--- src/rtl/rf_wb_arbiter_pkg.sv ---
// Shared types for the register-file write-back path: the write request record
// and the register-zero constant.
package wb_pkg;

  typedef struct packed {
    logic [4:0]  addr;
    logic [31:0] data;
    logic [31:0] pc;
  } wb_req_t;

  localparam logic [4:0] REG_ZERO = 5'd0;

  function automatic logic [31:0] reg_onehot(input logic [4:0] a);
    return 32'd1 << a;
  endfunction

endpackage

--- src/rtl/rf_wb_arbiter_if.sv ---
// Bundle of pipeline, long-latency and register-file write-port signals
// around rf_wb_arbiter.
interface rf_wb_arbiter_if;
  logic        w_we;
  logic [4:0]  w_addr;
  logic [31:0] w_data;
  logic [31:0] w_pc;
  logic        lu_valid;
  logic        lu_ready;
  logic [4:0]  lu_addr;
  logic [31:0] lu_data;
  logic [31:0] lu_pc;
  logic        rf_wr;
  logic [4:0]  rf_a3;
  logic [31:0] rf_wd;
  logic [31:0] rf_pc;
  logic        wb_stall;
  logic [31:0] busy_mask;

  modport master (
    output w_we, w_addr, w_data, w_pc,
    output lu_valid, lu_addr, lu_data, lu_pc,
    input  lu_ready,
    input  rf_wr, rf_a3, rf_wd, rf_pc,
    input  wb_stall, busy_mask
  );

  modport slave (
    input  w_we, w_addr, w_data, w_pc,
    input  lu_valid, lu_addr, lu_data, lu_pc,
    output lu_ready,
    output rf_wr, rf_a3, rf_wd, rf_pc,
    output wb_stall, busy_mask
  );
endinterface

--- src/rtl/rf_wb_arbiter_fifo.sv ---
// Long-latency result queue: circular buffer with extra-bit pointers and a
// per-entry address/valid view used to build the pending-write scoreboard.
module wb_fifo
  import wb_pkg::*;
#(
  parameter int DEPTH = 4
) (
  input  logic               clk,
  input  logic               reset,
  input  logic               push,
  input  wb_req_t            push_req,
  input  logic               pop,
  output wb_req_t            head,
  output logic               full,
  output logic               empty,
  output logic [DEPTH*5-1:0] ent_addr,
  output logic [DEPTH-1:0]   ent_vld
);

  localparam int IDX_W = $clog2(DEPTH);
  localparam logic [IDX_W:0] PTR_ONE = 1;

  wb_req_t        mem [DEPTH];
  logic [IDX_W:0] wr_ptr, rd_ptr, count;

  assign count = wr_ptr - rd_ptr;
  assign empty = (wr_ptr == rd_ptr);
  assign full  = (wr_ptr[IDX_W] != rd_ptr[IDX_W]) &&
                 (wr_ptr[IDX_W-1:0] == rd_ptr[IDX_W-1:0]);
  assign head  = mem[rd_ptr[IDX_W-1:0]];

  always_ff @(posedge clk or negedge reset) begin
    if (!reset) begin
      wr_ptr <= '0;
      rd_ptr <= '0;
    end else begin
      if (push && !full) wr_ptr <= wr_ptr + PTR_ONE;
      if (pop && !empty) rd_ptr <= rd_ptr + PTR_ONE;
    end
  end

  always_ff @(posedge clk) begin
    if (push && !full) mem[wr_ptr[IDX_W-1:0]] <= push_req;
  end

  // An entry is live when its distance from the read pointer is below occupancy.
  for (genvar g = 0; g < DEPTH; g++) begin : g_ent
    logic [IDX_W-1:0] rel;
    assign rel                = IDX_W'(g) - rd_ptr[IDX_W-1:0];
    assign ent_vld[g]         = ({1'b0, rel} < count);
    assign ent_addr[g*5 +: 5] = mem[g].addr;
  end

endmodule

--- src/rtl/rf_wb_arbiter.sv ---
// Register-file write-port driver: merges in-order W-stage writes with queued
// long-latency results. Define WB_TRACE_EN to print each register write.
module rf_wb_arbiter
  import wb_pkg::*;
#(
  parameter int DEPTH      = 4,
  parameter int STARVE_MAX = 8
) (
  input logic           clk,
  input logic           reset,
  rf_wb_arbiter_if.slave bus
);

  localparam int              CNT_W   = $clog2(STARVE_MAX + 1);
  localparam logic [CNT_W-1:0] CNT_MAX = CNT_W'(STARVE_MAX);
  localparam logic [CNT_W-1:0] CNT_ONE = CNT_W'(1);

  wb_req_t            lu_req, w_req, head, req_nxt, req_p1;
  logic               push, pop, full, empty, w_live;
  logic               wr_nxt, wr_p1, stall_nxt, stall_p1;
  logic [CNT_W-1:0]   cnt_nxt, cnt_p1;
  logic [DEPTH*5-1:0] ent_addr;
  logic [DEPTH-1:0]   ent_vld;
  logic [31:0]        busy;

  assign lu_req       = {bus.lu_addr, bus.lu_data, bus.lu_pc};
  assign w_req        = {bus.w_addr, bus.w_data, bus.w_pc};
  assign w_live       = bus.w_we && (bus.w_addr != REG_ZERO);
  assign bus.lu_ready = reset && !full;
  // Writes to r0 are acknowledged but never occupy a queue slot.
  assign push         = bus.lu_valid && bus.lu_ready && (bus.lu_addr != REG_ZERO);

  wb_fifo #(.DEPTH(DEPTH)) u_fifo (
    .clk      (clk),
    .reset    (reset),
    .push     (push),
    .push_req (lu_req),
    .pop      (pop),
    .head     (head),
    .full     (full),
    .empty    (empty),
    .ent_addr (ent_addr),
    .ent_vld  (ent_vld)
  );

  always_comb begin
    busy = '0;
    for (int i = 0; i < DEPTH; i++) begin
      if (ent_vld[i]) busy = busy | reg_onehot(ent_addr[i*5 +: 5]);
    end
    busy[0] = 1'b0;
  end
  assign bus.busy_mask = busy;

  always_comb begin
    pop     = 1'b0;
    wr_nxt  = 1'b0;
    req_nxt = req_p1;
    if (stall_p1 && !empty) begin
      pop     = 1'b1;
      wr_nxt  = 1'b1;
      req_nxt = head;
    end else if (w_live) begin
      wr_nxt  = 1'b1;
      req_nxt = w_req;
    end else if (!empty) begin
      pop     = 1'b1;
      wr_nxt  = 1'b1;
      req_nxt = head;
    end

    if (pop || empty)         cnt_nxt = '0;
    else if (cnt_p1 < CNT_MAX) cnt_nxt = cnt_p1 + CNT_ONE;
    else                      cnt_nxt = cnt_p1;

    // Reaching the limit implies no pop this cycle, so the forced drain next
    // cycle drops the counter and this flag together.
    stall_nxt = (cnt_nxt == CNT_MAX);
  end

  // ---- stage p1: registered write port and starvation state ----
  always_ff @(posedge clk or negedge reset) begin
    if (!reset) begin
      wr_p1    <= 1'b0;
      req_p1   <= '0;
      cnt_p1   <= '0;
      stall_p1 <= 1'b0;
    end else begin
      wr_p1    <= wr_nxt;
      req_p1   <= req_nxt;
      cnt_p1   <= cnt_nxt;
      stall_p1 <= stall_nxt;
    end
  end

  assign bus.rf_wr    = wr_p1;
  assign bus.rf_a3    = req_p1.addr;
  assign bus.rf_wd    = req_p1.data;
  assign bus.rf_pc    = req_p1.pc;
  assign bus.wb_stall = stall_p1;

`ifdef WB_TRACE_EN
  always @(posedge clk) begin
    if (bus.rf_wr) $display("%d@%h: $%d <= %h", $time, bus.rf_pc, bus.rf_a3, bus.rf_wd);
  end
`endif

endmodule

--- src/flat_wrapper.sv ---
// flat-port wrapper written by rule: the top's interface ports become plain ports
module rf_wb_arbiter_flat import wb_pkg::*;
#(
  parameter int DEPTH      = 4,
  parameter int STARVE_MAX = 8
)
  (clk, reset, bus_w_we, bus_w_addr, bus_w_data, bus_w_pc, bus_lu_valid, bus_lu_addr, bus_lu_data, bus_lu_pc, bus_lu_ready, bus_rf_wr, bus_rf_a3, bus_rf_wd, bus_rf_pc, bus_wb_stall, bus_busy_mask);
  rf_wb_arbiter_if bus_i ();
  input logic clk;
  input logic reset;
  input wire logic [$bits(bus_i.w_we)-1:0] bus_w_we;
  input wire logic [$bits(bus_i.w_addr)-1:0] bus_w_addr;
  input wire logic [$bits(bus_i.w_data)-1:0] bus_w_data;
  input wire logic [$bits(bus_i.w_pc)-1:0] bus_w_pc;
  input wire logic [$bits(bus_i.lu_valid)-1:0] bus_lu_valid;
  input wire logic [$bits(bus_i.lu_addr)-1:0] bus_lu_addr;
  input wire logic [$bits(bus_i.lu_data)-1:0] bus_lu_data;
  input wire logic [$bits(bus_i.lu_pc)-1:0] bus_lu_pc;
  output wire logic [$bits(bus_i.lu_ready)-1:0] bus_lu_ready;
  output wire logic [$bits(bus_i.rf_wr)-1:0] bus_rf_wr;
  output wire logic [$bits(bus_i.rf_a3)-1:0] bus_rf_a3;
  output wire logic [$bits(bus_i.rf_wd)-1:0] bus_rf_wd;
  output wire logic [$bits(bus_i.rf_pc)-1:0] bus_rf_pc;
  output wire logic [$bits(bus_i.wb_stall)-1:0] bus_wb_stall;
  output wire logic [$bits(bus_i.busy_mask)-1:0] bus_busy_mask;
  assign bus_i.w_we = bus_w_we;
  assign bus_i.w_addr = bus_w_addr;
  assign bus_i.w_data = bus_w_data;
  assign bus_i.w_pc = bus_w_pc;
  assign bus_i.lu_valid = bus_lu_valid;
  assign bus_i.lu_addr = bus_lu_addr;
  assign bus_i.lu_data = bus_lu_data;
  assign bus_i.lu_pc = bus_lu_pc;
  assign bus_lu_ready = bus_i.lu_ready;
  assign bus_rf_wr = bus_i.rf_wr;
  assign bus_rf_a3 = bus_i.rf_a3;
  assign bus_rf_wd = bus_i.rf_wd;
  assign bus_rf_pc = bus_i.rf_pc;
  assign bus_wb_stall = bus_i.wb_stall;
  assign bus_busy_mask = bus_i.busy_mask;
  rf_wb_arbiter #(.DEPTH(DEPTH), .STARVE_MAX(STARVE_MAX)) u_core (.clk(clk), .reset(reset), .bus(bus_i));
endmodule
--- config.mk ---
export PLATFORM = asap7
export DESIGN_NAME = rf_wb_arbiter_flat
export DESIGN_NICKNAME = d
export VERILOG_FILES = /design/src/rtl/rf_wb_arbiter_pkg.sv /design/src/rtl/rf_wb_arbiter_if.sv /design/src/rtl/rf_wb_arbiter_fifo.sv /design/src/rtl/rf_wb_arbiter.sv /design/src/flat_wrapper.sv
export SDC_FILE = /design/constraint.sdc
export NUM_CORES = 1
export LEC_CHECK = 0
export ABC_AREA = 1
export BUFFER_PORTS_ARGS = -buffer_cell BUFx2_ASAP7_75t_R
export CELL_PAD_IN_SITES_DETAIL_PLACEMENT = 1
export CELL_PAD_IN_SITES_GLOBAL_PLACEMENT = 2
export CORE_MARGIN = 1.5
export CORE_UTILIZATION = 39
export CORNER = BC
export DETAILED_ROUTE_END_ITERATION = 6
export PLACE_DENSITY_LB_ADDON = 0.1
export RECOVER_POWER = 50
export SYNTH_ARGS = -nofsm -noshare
export SYNTH_HDL_FRONTEND = slang
export SYNTH_SLANG_ARGS = --single-unit
--- constraint.sdc ---
# times in ps, capacitances in fF
create_clock -name clk -period 285 [get_ports clk]
set_input_delay 42.75 -clock clk [delete_from_list [all_inputs] [get_ports clk]]
set_output_delay 42.75 -clock clk [all_outputs]
set_load 2 [all_outputs]
==> key figures, run 1 <==
Pwr
  – Power per Cell Area: 35,200 mW/mm^2
  – PnR Total Power: between 10 and 15 mW
  – Leak pwr: between 200 and 250 nW
  – Peak supply drop: around 13 mV

Global routing
  – GRT busiest layer: M2
  – GR Layer Usage M4: 1.57%
  – M2 track demand over resource in global routing: between 20% and 30%
  – Vias in the first global route: about 22,000
  – M3 routing resource usage after global routing: between 20% and 30%
  – Total global routing track utilization: under 10%
  – Global-route wire length before repair: around 12,000 um
  – Total global routing overflow: 0
  – Pin count of the biggest net entering global routing: around 70

Timing
  – Largest clock skew in the final design: slightly below 7 ps
  – Worst hold margin: roughly 5.0 ps
  – Final Max Tran Viols: 20
  – Worst Max-Slew Pin Slew: 334 ps
  – Fmax: about 2900 MHz
  – RSZ-0062 raised after global routing: true
  – Fin worst setup slack: -63.1 ps
  – Worst max-slew margin expressed relative to the limit: -4.43%
  – Hold violation count in the final report: 0
  – Final clock period utilization by the worst path: 122%
  – Final number of setup-violating endpoints: between 70 and 80
  – Shortest period the worst path allows: 348 ps

Floorplanning
  – Row count: roughly 100
  – Die area: roughly 960 sq um
  – Initial cell density of the core: approximately two fifths
  – Top-Level Pins: 246
  – Area of the core region: approximately 780 sq um
  – Overall die height: 31.0 um
  – Floorplan die width: 31.0 um

Setup path
  – Register-to-register setup slack: -63 ps
  – Crit end category: register
  – Worst Path Required: 339 ps
  – Crit Path Max Fanout: 70
  – Nature of the critical path startpoint: register
  – Logic depth of the worst register-to-register path: 10
  – FF-to-FF Start: u_core.u_fifo.rd_ptr[0]$_DFFE_PN0P_
  – Critical path start-end classification: register to register
  – Crit path DAT: 402 ps
  – Destination of the worst register-to-register timing path: u_core.bus.rf_wd[13]$_DFFE_PN0P_

Clock tree
  – CTS Buf Count: 21
  – Maximum number of buffers from clock root to sink: 3
  – Cell at the root of the clock tree: BUFx8_ASAP7_75t_R
  – Clock slew seen by the registers of the worst setup and hold paths: roughly 16 ps
  – Number of levels in the clock H-tree: 1
  – Clk Latency, worst-skew pair: around 71 ps
  – CTS tree: done
  – Sinks on Clock Net: roughly 360

Synth
  – FF+latch count, synth: around 360
  – Post-synth top area cell: DFFHQNx1_ASAP7_75t_R
  – Most frequent cell after synthesis: INVx1_ASAP7_75t_R
  – Portion of the post-synthesis area used by sequential elements: between 30% and 40%
  – Cells taking the most area after synthesis: DFFHQNx1_ASAP7_75t_R (26%), OAI21x1_ASAP7_75t_R (11%), NAND3x1_ASAP7_75t_R (10%)
  – Top post-synthesis cells by count: INVx1_ASAP7_75t_R (439), OAI21x1_ASAP7_75t_R (287), NAND2x1_ASAP7_75t_R (277)
  – Gate count of the mapped netlist: 2,408
  – Post-synth top flop: DFFHQNx1_ASAP7_75t_R
  – Async SR Flop Fraction: approximately 23%
  – Count of warnings emitted by yosys: 1
  – Yosys top cell area share: approximately a quarter
  – Mean area per synthesized cell: 0.127 sq um
  – Number of library cell types mapped by synthesis: 33
  – Total standard cell area after synthesis: approximately 300 sq um

Place
  – Detailed Place HPWL: 5340 um
  – Final weighted congestion in routability-driven placement: between 0.5 and 0.6
  – Number of buffers added on ports: 244

Run status
  – Violations in the final reports: max-slew violations, negative setup slack
  – Status: finished, violations left

Route
  – Initial detailed-routing violation count: around 390
  – Routed wire length: ~7800 um
  – Vias per std cell: just under 7
  – Average routed wire per standard cell: approximately 2.4 um
  – Length of the first detailed-routing pass in iterations: 4
  – Number of remaining DRC errors: 0
  – Post-route antenna net violation count: 0
  – Via count: about 22,000

Cells and area
  – Filler instances: approximately 5,200
  – Final net count: ~3,100
  – Diode count: 0
  – Ratio of cells with drive above 1 in the final layout: 30.4%
  – Layout overhead on the synthesized area: 19.6%

Worst hold path
  – Worst hold-check path type: primary input to register
  – Terminating pin of the worst hold path: u_core.u_fifo.mem[3][59]$_DFFE_PP_
  – Worst min-delay path startpoint: bus_lu_data[27]
  – Hold Path Depth: 4

Flow run
  – Count of maximum capacitance violations: 0
-- area by class of cell --
class | count | area (sq um) | share of cell area (%)
multi-input cells | 1435 | 162 | 44.6
flip-flops and latches | 357 | 111 | 30.5
repair buffers | 603 | 51.8 | 14.2
inverters | 443 | 19.5 | 5.36
clock buffers | 30 | 7.71 | 2.12
well taps | 258 | 7.52 | 2.06
tie cells | 82 | 3.59 | 0.984
clock inverters | 8 | 0.729 | 0.200
-- how the worst max path moves through the flow --
stage                                                   start                                  to  slack, ps  depth (start not counted)
after floorplan           u_core.u_fifo.rd_ptr[1]$_DFFE_PN0P_                   bus_busy_mask[10]         14                         11
after global placement    u_core.u_fifo.wr_ptr[1]$_DFFE_PN0P_  u_core.u_fifo.mem[1][20]$_DFFE_PP_          6                          9
after detailed placement  u_core.u_fifo.wr_ptr[1]$_DFFE_PN0P_  u_core.u_fifo.mem[1][18]$_DFFE_PP_          2                          9
after CTS                 u_core.u_fifo.rd_ptr[1]$_DFFE_PN0P_                   bus_busy_mask[14]        -46                         12
after global routing      u_core.u_fifo.rd_ptr[0]$_DFFE_PN0P_                    bus_busy_mask[9]        -58                         12
final                     u_core.u_fifo.rd_ptr[0]$_DFFE_PN0P_    u_core.bus.rf_wd[13]$_DFFE_PN0P_        -63                         10
-- report_power, final --
group | internal [mW] | switching, mW | leakage, nW | total [mW]
Sequential | 3.49 | 0.472 | 52.8 | 3.96
Clock | 0.774 | 0.709 | 8.13 | 1.48
Combinational | 3.15 | 4.23 | 161 | 7.38
Total | 7.42 | 5.41 | 222 | 12.8
-- placed cells by master, fill, tap and decap left out, drive strengths merged --
| master | instances |
|---|---|
| AND5 | 1 |
| OR3 | 69 |
| TIEHI | 81 |
| OAI21 | 287 |
| AND3 | 5 |
| AO21 | 141 |
| AOI21 | 42 |
| AOI22 | 69 |
| DFFHQN | 276 |
| XOR2 | 7 |
| OR4 | 21 |
| NOR3 | 15 |
| DFFASRHQN | 81 |
| TIELO | 1 |
| OR2 | 70 |
| NAND3 | 200 |
| XNOR2 | 1 |
| AND4 | 40 |
| BUF | 633 |
| AND2 | 88 |
| NOR2 | 68 |
| OAI22 | 1 |
| INV | 451 |
| NAND2 | 310 |
-- per-layer routing --
layer | wire length [um] | up-vias
M6 | 0 | 0
M1 | - | 8620
M2 | 3280 | 12500
M5 | 179 | 0
M4 | 415 | 181
M7 | 0 | -
M3 | 3950 | 765
-- state kept, by name, summed over array words and instances, names as in the netlist --
signal	count
u_core.u_fifo.rd_ptr	3
u_core.bus.rf_pc	32
u_core.u_fifo.mem	276
u_core.cnt_p1	4
u_core.bus.wb_stall	1
u_core.bus.rf_wr	1
u_core.bus.rf_a3	5
u_core.bus.rf_wd	32
u_core.u_fifo.wr_ptr	3
-- worst max-delay path: stages, from the launching register on --
cell                     delay, ps
DFFASRHQNx1_ASAP7_75t_R         49
BUFx6f_ASAP7_75t_R              20
BUFx6f_ASAP7_75t_R              13
NOR2x2_ASAP7_75t_R               8
BUFx3_ASAP7_75t_R               13
BUFx3_ASAP7_75t_R               12
BUFx10_ASAP7_75t_R              26
AOI22x1_ASAP7_75t_R             30
AND2x2_ASAP7_75t_R              25
OR2x2_ASAP7_75t_R               18
NAND3x1_ASAP7_75t_R             12
-- timing repair --
item                       in CTS  in global routing
gates cloned                    4                  2
hold endpoints to repair      353                  3
setup buffers                  23                  7
gates resized for setup        73                 33
hold buffers                  227                  2
setup endpoints to repair      32                 72
pin swaps                      24                 14
-- cells by family (layout without fill, tap and decap cells) --
logic type             count (synthesis)  count (layout)  share of synthesized area (%)
other                                  2              82                         0.0287
flip-flops                           357             357                           36.5
XOR/XNOR                               8               8                          0.421
AND/OR/NAND/NOR                      887             887                           31.7
AO/OA/AOI/OAI                        540             540                           20.0
buffers and inverters                614            1084                           11.4
-- stage by stage --
stage	util, %	worst slack [ps]	setup TNS (ps)	area, sq um	cells
floorplan	-	14.1	0	308	2488
global placement	42.5	6.42	0	330	2913
detailed placement	42.5	1.76	0	330	2913
CTS	46.5	-46.2	-1262	361	3205
global route	46.9	-57.9	-1655	364	3216
finish	46.9	-63.1	-3250	364	3216
Power figures use the tool's default switching activity.
==> run 2: changes to the inputs <==
--- a/config.mk
+++ b/config.mk
@@ -9,12 +9,15 @@
 export BUFFER_PORTS_ARGS = -buffer_cell BUFx2_ASAP7_75t_R
 export CELL_PAD_IN_SITES_DETAIL_PLACEMENT = 1
 export CELL_PAD_IN_SITES_GLOBAL_PLACEMENT = 2
+export CORE_ASPECT_RATIO = 1.5
 export CORE_MARGIN = 1.5
 export CORE_UTILIZATION = 39
 export CORNER = BC
 export DETAILED_ROUTE_END_ITERATION = 6
 export PLACE_DENSITY_LB_ADDON = 0.1
 export RECOVER_POWER = 50
+export SKIP_CTS_REPAIR_TIMING = 1
+export SKIP_LAST_GASP = 1
 export SYNTH_ARGS = -nofsm -noshare
 export SYNTH_HDL_FRONTEND = slang
 export SYNTH_SLANG_ARGS = --single-unit
==> run 2 against run 1 <==
Against the previous run:
- final cell count decreased by 0.87%
- flip-flop and latch count stayed put
- via count decreased by 1.0%
- sequential power barely moved
- the run ends with negative setup slack unresolved
- critical path type is now register to primary output
==> key figures, run 2 (synthesis results as in run 1) <==
Global routing
  – Total global routing overflow: 0 (unchanged)
  – Pin count of the biggest net entering global routing: 82 (was 71)
  – Vias in the first global route: 20,400 (was 21,500)
  – Total global routing track utilization: 9.45% (was 9.56%)
  – Global-route wire length before repair: 11,700 um (was 11,900 um)

Worst hold path
  – Worst min-delay path startpoint: bus_lu_data[27] (unchanged)
  – Hold Path Depth: 4 (unchanged)
  – Terminating pin of the worst hold path: u_core.u_fifo.mem[1][59]$_DFFE_PP_ (was u_core.u_fifo.mem[3][59]$_DFFE_PP_)
  – Worst hold-check path type: primary input to register (unchanged)

Route
  – Routed wire length: 7850 um (was 7830 um)
  – Number of remaining DRC errors: 0 (unchanged)
  – Average routed wire per standard cell: 2.46 um (was 2.43 um)
  – Length of the first detailed-routing pass in iterations: 3 (was 4)
  – Vias per std cell: 6.86 (about the same)
  – Via count: 21,900 (was 22,100)
  – Post-route antenna net violation count: 0 (unchanged)
  – Initial detailed-routing violation count: 271 (was 385)

Pwr
  – Switching component of the power: 5.20 mW (was 5.41 mW)
  – Internal power: 7.11 mW (was 7.42 mW)
  – Part of the power in the clock network: 11.9% (was 11.6%)
  – Peak supply drop: 11.0 mV (was 13.2 mV)
  – Share of total power in combinational logic: 56.2% (was 57.5%)
  – Portion of total power attributed to sequential cells: 32.0% (was 30.9%)
  – Power per Cell Area: 34,500 mW/mm^2 (was 35,200 mW/mm^2)
  – Leak pwr: 214 nW (was 222 nW)
  – PnR Total Power: 12.3 mW (was 12.8 mW)
  – Sw frac: 42.2% (about the same)

Floorplanning
  – Die area: 961 sq um (was 958 sq um)
  – Row count: 126 (was 103)
  – Overall die height: 37.2 um (was 31.0 um)
  – Top-Level Pins: 246 (unchanged)
  – Initial cell density of the core: 39.3% (was 39.2%)
  – Area of the core region: 775 sq um (was 776 sq um)
  – Floorplan die width: 25.8 um (was 31.0 um)

Setup path
  – Destination of the worst register-to-register timing path: u_core.bus.rf_wd[19]$_DFFE_PN0P_ (was u_core.bus.rf_wd[13]$_DFFE_PN0P_)
  – Nature of the critical path startpoint: register (unchanged)
  – Critical path start-end classification: register to primary output (was register to register)
  – Register-to-register setup slack: 7 ps (was -63 ps)
  – Logic depth of the worst register-to-register path: 10 (unchanged)
  – Crit Path Max Fanout: 10 (was 70)
  – Crit path DAT: 296 ps (was 402 ps)
  – Crit end category: primary output (was register)
  – Worst Path Required: 242 ps (was 339 ps)
  – FF-to-FF Start: u_core.u_fifo.rd_ptr[0]$_DFFE_PN0P_ (unchanged)

Clock tree
  – CTS tree: done (unchanged)
  – Clock slew seen by the registers of the worst setup and hold paths: 20 ps (was 16 ps)
  – CTS Buf Count: 19 (was 21)
  – Sinks on Clock Net: 357 (unchanged)
  – Maximum number of buffers from clock root to sink: 3 (unchanged)
  – Number of levels in the clock H-tree: 1 (unchanged)
  – Cell at the root of the clock tree: BUFx8_ASAP7_75t_R (unchanged)
  – Clk Latency, worst-skew pair: 74 ps (was 71 ps)

Run status
  – Status: finished, violations left (unchanged)
  – Violations in the final reports: negative setup slack (was max-slew violations, negative setup slack)

Cells and area
  – Ratio of cells with drive above 1 in the final layout: 28.4% (was 30.4%)
  – Largest register FFs: 276 (unchanged)
  – Filler instances: 5,176 (was 5,168)
  – Layout overhead on the synthesized area: 17.3% (was 19.6%)
  – Leading cell type in the layout, fill and taps excluded: BUFx2_ASAP7_75t_R (unchanged)
  – Final net count: 3,065 (was 3,085)
  – Top library cells by usage in the layout, fill and taps aside: BUFx2_ASAP7_75t_R (452), INVx1_ASAP7_75t_R (439), OAI21x1_ASAP7_75t_R (287) (was BUFx2_ASAP7_75t_R (452), INVx1_ASAP7_75t_R (438), OAI21x1_ASAP7_75t_R (287))
  – Diode count: 0 (unchanged)
  – Count of non-filler cells in the finished layout: 3,188 (was 3,216)

Timing
  – RSZ-0062 raised after global routing: true (unchanged)
  – Final Max Tran Viols: 0 (was 20)
  – Fin worst setup slack: -53.5 ps (was -63.1 ps)
  – Shortest period the worst path allows: 339 ps (was 348 ps)
  – Worst Max-Slew Pin Slew: 306 ps (was 334 ps)
  – Worst max-slew margin expressed relative to the limit: 4.49% (was -4.43%)
  – Final number of setup-violating endpoints: 31 (was 76)
  – Final clock period utilization by the worst path: 119% (was 122%)
  – Largest clock skew in the final design: 7.50 ps (was 6.89 ps)
  – Fmax: 2950 MHz (was 2870 MHz)
  – Hold violation count in the final report: 0 (unchanged)

Place
  – Number of buffers added on ports: 244 (unchanged)
  – Detailed Place HPWL: 5650 um (was 5340 um)
  – Number of placed instances with taps included: 2,931 (was 2,913)
  – Final weighted congestion in routability-driven placement: 0.560 (was 0.571)

Flow run
  – Count of maximum capacitance violations: 0 (unchanged)
==> run 2: power groups by stage <==
stage / clock network, mW / registers, mW / logic (mW)
3_5_place_dp: 0 / 4.01 / 6.76
4_1_cts: 1.49 / 3.95 / 6.78
6_report: 1.46 / 3.94 / 6.92
5_1_grt: 1.54 / 3.99 / 7.27
2_1_floorplan: 0 / 3.92 / 5.68
3_3_place_gp: 0 / 4.01 / 6.70
==> run 2: critical path, cell delays in order, from the launching register on <==
cell and delay, ps:
DFFASRHQNx1_ASAP7_75t_R 60, INVx2_ASAP7_75t_R 18, NAND2x2_ASAP7_75t_R 9, AOI21x1_ASAP7_75t_R 19
NOR2x1_ASAP7_75t_R 22, OAI21x1_ASAP7_75t_R 21, BUFx4f_ASAP7_75t_R 26, NAND3x1_ASAP7_75t_R 10
NAND3x1_ASAP7_75t_R 18, BUFx2_ASAP7_75t_R 18
==> run 2: stage by stage <==
step	util [%]	setup TNS, ps	setup slack (ps)	hold slack, ps	area, sq um
CTS	43.9	-2077	-70.8	-21.5	340
global placement	42.8	0	9.29	46.4	332
floorplan	-	0	14.1	25.8	308
global route	46.1	-1952	-65.1	0.0908	357
finish	46.1	-1542	-53.5	1.09	357
detailed placement	42.8	0	7.06	46.7	332
==> run 2: per-layer routing <==
| metal | wire, um | vias to the layer above | global-route usage (%) |
|---|---|---|---|
| M5 | 156 | 0 | 1.39 |
| M1 | - | 8587 | - |
| M2 | 3080 | 12400 | 20.7 |
| M7 | 0 | - | 0 |
| M6 | 0 | 0 | 0 |
| M4 | 405 | 126 | 1.80 |
| M3 | 4210 | 722 | 21.5 |
==> run 2: how the worst max path moves through the flow <==
stage / from / endpoint / slack [ps] / cells after the start
2_1_floorplan: u_core.u_fifo.rd_ptr[1]$_DFFE_PN0P_ / bus_busy_mask[10] / 14 / 11
3_3_place_gp: u_core.u_fifo.rd_ptr[0]$_DFFE_PN0P_ / bus_busy_mask[17] / 9 / 9
3_5_place_dp: u_core.u_fifo.rd_ptr[0]$_DFFE_PN0P_ / bus_busy_mask[19] / 7 / 9
4_1_cts: u_core.u_fifo.rd_ptr[0]$_DFFE_PN0P_ / bus_busy_mask[19] / -71 / 9
5_1_grt: u_core.u_fifo.rd_ptr[0]$_DFFE_PN0P_ / bus_busy_mask[26] / -65 / 10
6_report: u_core.u_fifo.rd_ptr[0]$_DFFE_PN0P_ / bus_busy_mask[16] / -54 / 9
==> run 2: final cells by class <==
type,count,area (sq um),share of cell area (%)
sequential,357,111,31.1
tie,82,3.59,1.00
inverter,443,19.5,5.45
clock inverter,7,0.627,0.175
tap,252,7.35,2.06
timing repair buffer,585,48.2,13.5
clock buffer,27,7.54,2.11
multi-input combinational,1435,159,44.6
==> run 3: changes to the inputs <==
--- a/config.mk
+++ b/config.mk
@@ -11,7 +11,7 @@
 export CELL_PAD_IN_SITES_GLOBAL_PLACEMENT = 2
 export CORE_ASPECT_RATIO = 1.5
 export CORE_MARGIN = 1.5
-export CORE_UTILIZATION = 39
+export CORE_UTILIZATION = 40
 export CORNER = BC
 export DETAILED_ROUTE_END_ITERATION = 6
 export PLACE_DENSITY_LB_ADDON = 0.1
@@ -20,4 +20,6 @@
 export SKIP_LAST_GASP = 1
 export SYNTH_ARGS = -nofsm -noshare
 export SYNTH_HDL_FRONTEND = slang
+export SYNTH_HIERARCHICAL = 1
+export SYNTH_MINIMUM_KEEP_SIZE = 0
 export SYNTH_SLANG_ARGS = --single-unit
==> run 3 against run 2 <==
Against the previous run:
- the flow finishes with violations (max-slew violations, negative setup slack)
- design area rose by 14%
- non-clock buffer count fell by 68
- die area rose by 16%
- global-route usage rose by 0.59 points
- clock power rose by 5%
- area after synthesis rose by 21%
- final cell count rose by 8.8%
- setup slack got worse by 10 ps
- total power rose by 11%
- largest cell class unchanged
- largest power group unchanged
==> key figures, run 3 <==
Synth
  – FF+latch count, synth: 357 (unchanged)
  – Post-synth top area cell: DFFHQNx1_ASAP7_75t_R (unchanged)
  – Mean area per synthesized cell: 0.129 sq um (was 0.127 sq um)
  – Total standard cell area after synthesis: 368 sq um (was 305 sq um)
  – Post-synth top flop: DFFHQNx1_ASAP7_75t_R (unchanged)
  – Top post-synthesis cells by count: INVx1_ASAP7_75t_R (456), NAND2x1_ASAP7_75t_R (428), OAI21x1_ASAP7_75t_R (283) (was INVx1_ASAP7_75t_R (439), OAI21x1_ASAP7_75t_R (287), NAND2x1_ASAP7_75t_R (277))
  – Gate count of the mapped netlist: 2,863 (was 2,408)
  – Adder and majority gate portion of the synthesized area: 0.0356% (was 0%)
  – Most frequent cell after synthesis: INVx1_ASAP7_75t_R (unchanged)
  – Compound-gate portion of the synthesized area: 16.0% (was 20.0%)
  – Portion of the post-synthesis area used by sequential elements: 30.2% (was 36.5%)
  – Count of warnings emitted by yosys: 34 (was 1)
  – Combinational family with the most area after synthesis: simple AND/OR/NAND/NOR gates (unchanged)
  – XOR/XNOR Fraction of Synth Area: 0.538% (was 0.421%)
  – Number of library cell types mapped by synthesis: 36 (was 33)
  – Area share of and/or/nand/nor cells after synthesis: 40.1% (was 31.7%)
  – Yosys top cell area share: 21.8% (was 26.4%)
  – Cells taking the most area after synthesis: DFFHQNx1_ASAP7_75t_R (22%), NAND2x1_ASAP7_75t_R (10%), OAI21x1_ASAP7_75t_R (9.0%) (was DFFHQNx1_ASAP7_75t_R (26%), OAI21x1_ASAP7_75t_R (11%), NAND3x1_ASAP7_75t_R (10%))
  – Async SR Flop Fraction: 22.7% (unchanged)

Cells and area
  – Top library cells by usage in the layout, fill and taps aside: INVx1_ASAP7_75t_R (453), NAND2x1_ASAP7_75t_R (427), BUFx2_ASAP7_75t_R (380) (was BUFx2_ASAP7_75t_R (452), INVx1_ASAP7_75t_R (439), OAI21x1_ASAP7_75t_R (287))
  – Count of non-filler cells in the finished layout: 3,470 (was 3,188)
  – Layout overhead on the synthesized area: 10.1% (was 17.3%)
  – Largest register FFs: 276 (unchanged)
  – Diode count: 0 (unchanged)
  – Ratio of cells with drive above 1 in the final layout: 22.3% (was 28.4%)
  – Leading cell type in the layout, fill and taps excluded: INVx1_ASAP7_75t_R (was BUFx2_ASAP7_75t_R)
  – Final instance area: 406 sq um (was 357 sq um)
  – Final net count: 3,324 (was 3,065)

Route
  – Via count: 24,500 (was 21,900)
  – M4 routed wirelength: 541 um (was 405 um)
  – Average routed wire per standard cell: 2.75 um (was 2.46 um)
  – Routed wire length: 9540 um (was 7850 um)
  – Number of remaining DRC errors: 0 (unchanged)
  – M2 routed wirelength after detailed routing: 3810 um (was 3080 um)
  – Post-route antenna net violation count: 0 (unchanged)
  – Routed length on M3: 5000 um (was 4210 um)
  – Initial detailed-routing violation count: 283 (was 271)
  – Length of the first detailed-routing pass in iterations: 4 (was 3)
  – Vias per std cell: 7.07 (was 6.86)

Setup path
  – Destination of the worst register-to-register timing path: u_core/u_fifo/mem[1][13]$_DFFE_PP_ (was u_core.bus.rf_wd[19]$_DFFE_PN0P_)
  – Worst Path Required: 242 ps (about the same)
  – Crit path DAT: 306 ps (was 296 ps)
  – Buf/Inv on CP: 4 (was 3)
  – Cells along the critical path: INVx1, NAND2x1, MAJx2, XOR2x2, NAND2x1, INVx1, NOR2x1, BUFx6f, AND3x1, NOR2x1, NAND2x1, BUFx2 (was INVx2, NAND2x2, AOI21x1, NOR2x1, OAI21x1, BUFx4f, NAND3x1, NAND3x1, BUFx2)
  – Maximum single-stage delay on the critical path: 46 ps (was 60 ps)
  – Timing endpoint of the critical path: bus_busy_mask[6] (was bus_busy_mask[16])
  – Crit Path Max Fanout: 15 (was 10)
  – Number of stages on the worst setup path: 12 (was 9)
  – Cell seen most often among critical-path stages: NAND2x1_ASAP7_75t_R (was NAND3x1_ASAP7_75t_R)
  – Crit-path slowest cell: DFFASRHQNx1_ASAP7_75t_R (unchanged)
  – Nature of the critical path startpoint: register (unchanged)
  – Worst path top cell family by delay: simple AND/OR/NAND/NOR gates (was buffers and inverters)
  – Critical path start-end classification: register to primary output (unchanged)
  – Critical path origin: u_core/u_fifo/rd_ptr[0]$_DFFE_PN0P_ (was u_core.u_fifo.rd_ptr[0]$_DFFE_PN0P_)
  – Logic depth of the worst register-to-register path: 12 (was 10)
  – FF-to-FF Start: u_core/u_fifo/rd_ptr[0]$_DFFE_PN0P_ (was u_core.u_fifo.rd_ptr[0]$_DFFE_PN0P_)
  – Register-to-register setup slack: -0.01 ps (was 7 ps)
  – Crit end category: primary output (unchanged)

Timing
  – Worst Max-Slew Pin Slew: 328 ps (was 306 ps)
  – Largest clock skew in the final design: 6.98 ps (was 7.50 ps)
  – Shortest period the worst path allows: 349 ps (was 339 ps)
  – RSZ-0062 raised after global routing: true (unchanged)
  – Worst max-slew margin expressed relative to the limit: -2.63% (was 4.49%)
  – Fmax: 2870 MHz (was 2950 MHz)
  – Final number of setup-violating endpoints: 32 (was 31)
  – Hold violation count in the final report: 0 (unchanged)
  – Final clock period utilization by the worst path: 122% (was 119%)
  – Fin worst setup slack: -64.0 ps (was -53.5 ps)
  – Final Max Tran Viols: 28 (was 0)

Clock tree
  – Maximum number of buffers from clock root to sink: 3 (unchanged)
  – Cell at the root of the clock tree: BUFx8_ASAP7_75t_R (unchanged)
  – Clock slew seen by the registers of the worst setup and hold paths: 16 ps (was 20 ps)
  – Number of levels in the clock H-tree: 1 (unchanged)
  – CTS Buf Count: 20 (was 19)
  – Sinks on Clock Net: 357 (unchanged)
  – Clk Latency, worst-skew pair: 74 ps (about the same)
  – CTS tree: done (unchanged)

Worst hold path
  – Worst min-delay path startpoint: bus_w_addr[2] (was bus_lu_data[27])
  – Worst hold-check path type: primary input to register (unchanged)
  – Hold Path Depth: 5 (was 4)

Place
  – Final weighted congestion in routability-driven placement: 0.575 (was 0.560)
  – Number of placed instances with taps included: 3,296 (was 2,931)
  – Detailed Place HPWL: 6520 um (was 5650 um)
  – Number of buffers added on ports: 244 (unchanged)
  – Cell area reported after detailed placement: 386 sq um (was 332 sq um)

Global routing
  – Pin count of the biggest net entering global routing: 82 (unchanged)
  – Total global routing track utilization: 10.0% (was 9.45%)
  – Total global routing overflow: 0 (unchanged)
  – Vias in the first global route: 23,700 (was 20,400)
  – Global-route wire length before repair: 14,100 um (was 11,700 um)

Pwr
  – Part of the power in the clock network: 11.2% (was 11.9%)
  – Sw frac: 48.3% (was 42.2%)
  – Power per Cell Area: 33,800 mW/mm^2 (was 34,500 mW/mm^2)
  – PnR Total Power: 13.7 mW (was 12.3 mW)
  – Share of total power in combinational logic: 60.2% (was 56.2%)
  – Switching component of the power: 6.61 mW (was 5.20 mW)
  – Peak supply drop: 14.6 mV (was 11.0 mV)
  – Portion of total power attributed to sequential cells: 28.6% (was 32.0%)
  – Leak pwr: 232 nW (was 214 nW)
  – Internal power: 7.08 mW (was 7.11 mW)

Floorplanning
  – Initial cell density of the core: 40.3% (was 39.3%)
  – Die area: 0.00112 sq mm (was 961 sq um)
  – Floorplan die width: 27.8 um (was 25.8 um)
  – Area of the core region: 915 sq um (was 775 sq um)
  – Top-Level Pins: 246 (unchanged)
  – Row count: 137 (was 126)
  – Overall die height: 40.2 um (was 37.2 um)

Run status
  – Violations in the final reports: max-slew violations, negative setup slack (was negative setup slack)
  – Status: finished, violations left (unchanged)

Flow run
  – Count of maximum capacitance violations: 0 (unchanged)
-- run 3: worst min-delay path, cell delays in order --
cell                 delay, ps
BUFx2_ASAP7_75t_R           13
INVx1_ASAP7_75t_R            7
NOR3x1_ASAP7_75t_R          10
NOR2x1_ASAP7_75t_R           8
NAND2x1_ASAP7_75t_R          6
-- run 3: how the worst min path moves through the flow --
| stage | endpoint | slack (ps) |
|---|---|---|
| global route | u_core/u_fifo/mem[1][31]$_DFFE_PP_ | -0.009 |
| global placement | u_core/u_fifo/mem[2][4]$_DFFE_PP_ | 41 |
| finish | u_core/bus.rf_a3[2]$_DFFE_PN0P_ | 3 |
| floorplan | u_core/bus.rf_a3[0]$_DFFE_PN0P_ | 26 |
| detailed placement | u_core/u_fifo/mem[2][41]$_DFFE_PP_ | 42 |
| CTS | u_core/u_fifo/mem[1][23]$_DFFE_PP_ | -14 |
-- run 3: cells by family (layout without fill, tap and decap cells) --
group / count (synthesis) / in the layout
XOR/XNOR: 12 / 12
AND/OR/NAND/NOR: 1205 / 1205
AO/OA/AOI/OAI: 526 / 526
adder cells (fa/ha/maj): 1 / 1
other: 3 / 82
flip-flops: 357 / 357
buffers and inverters: 759 / 1013
-- run 3: cell type report --
cell class | count | area [sq um]
fillers | 5811 | 509
multi-input cells | 1744 | 209
flip-flops and latches | 357 | 111
repair buffers | 517 | 44.3
inverters | 460 | 20.3
well taps | 274 | 7.99
clock buffers | 28 | 7.74
tie cells | 82 | 3.59
clock inverters | 8 | 1.20
-- run 3: routing by layer --
| metal | track usage, % | share of wire [%] | up-vias |
|---|---|---|---|
| M1 | - | - | 9460 |
| M2 | 22.2 | 40 | 14100 |
| M3 | 22.4 | 52 | 814 |
| M4 | 2.24 | 5.7 | 125 |
| M5 | 1.52 | 2.0 | 0 |
| M6 | 0 | 0 | 0 |
| M7 | 0 | 0 | - |
-- run 3: stage by stage --
| step | hold slack (ps) | setup WS (ps) | setup TNS [ps] | utilization [%] |
|---|---|---|---|---|
| 5_1_grt | -0.00935 | -76.8 | -2511 | 44.3 |
| 4_1_cts | -13.9 | -70.1 | -1951 | 43.2 |
| 3_5_place_dp | 41.9 | 6.62 | 0 | 42.2 |
| 3_3_place_gp | 41.5 | 8.36 | 0 | 42.2 |
| 2_1_floorplan | 25.8 | 2.43 | 0 | - |
| 6_report | 2.65 | -64.0 | -1815 | 44.3 |
-- run 3: power groups by stage --
stage	logic (mW)	registers, mW	clock network, mW
floorplan	6.99	3.94	0
global placement	8.15	3.98	0
detailed placement	8.23	3.99	0
CTS	8.25	3.92	1.56
global route	8.64	3.96	1.61
finish	8.25	3.91	1.53
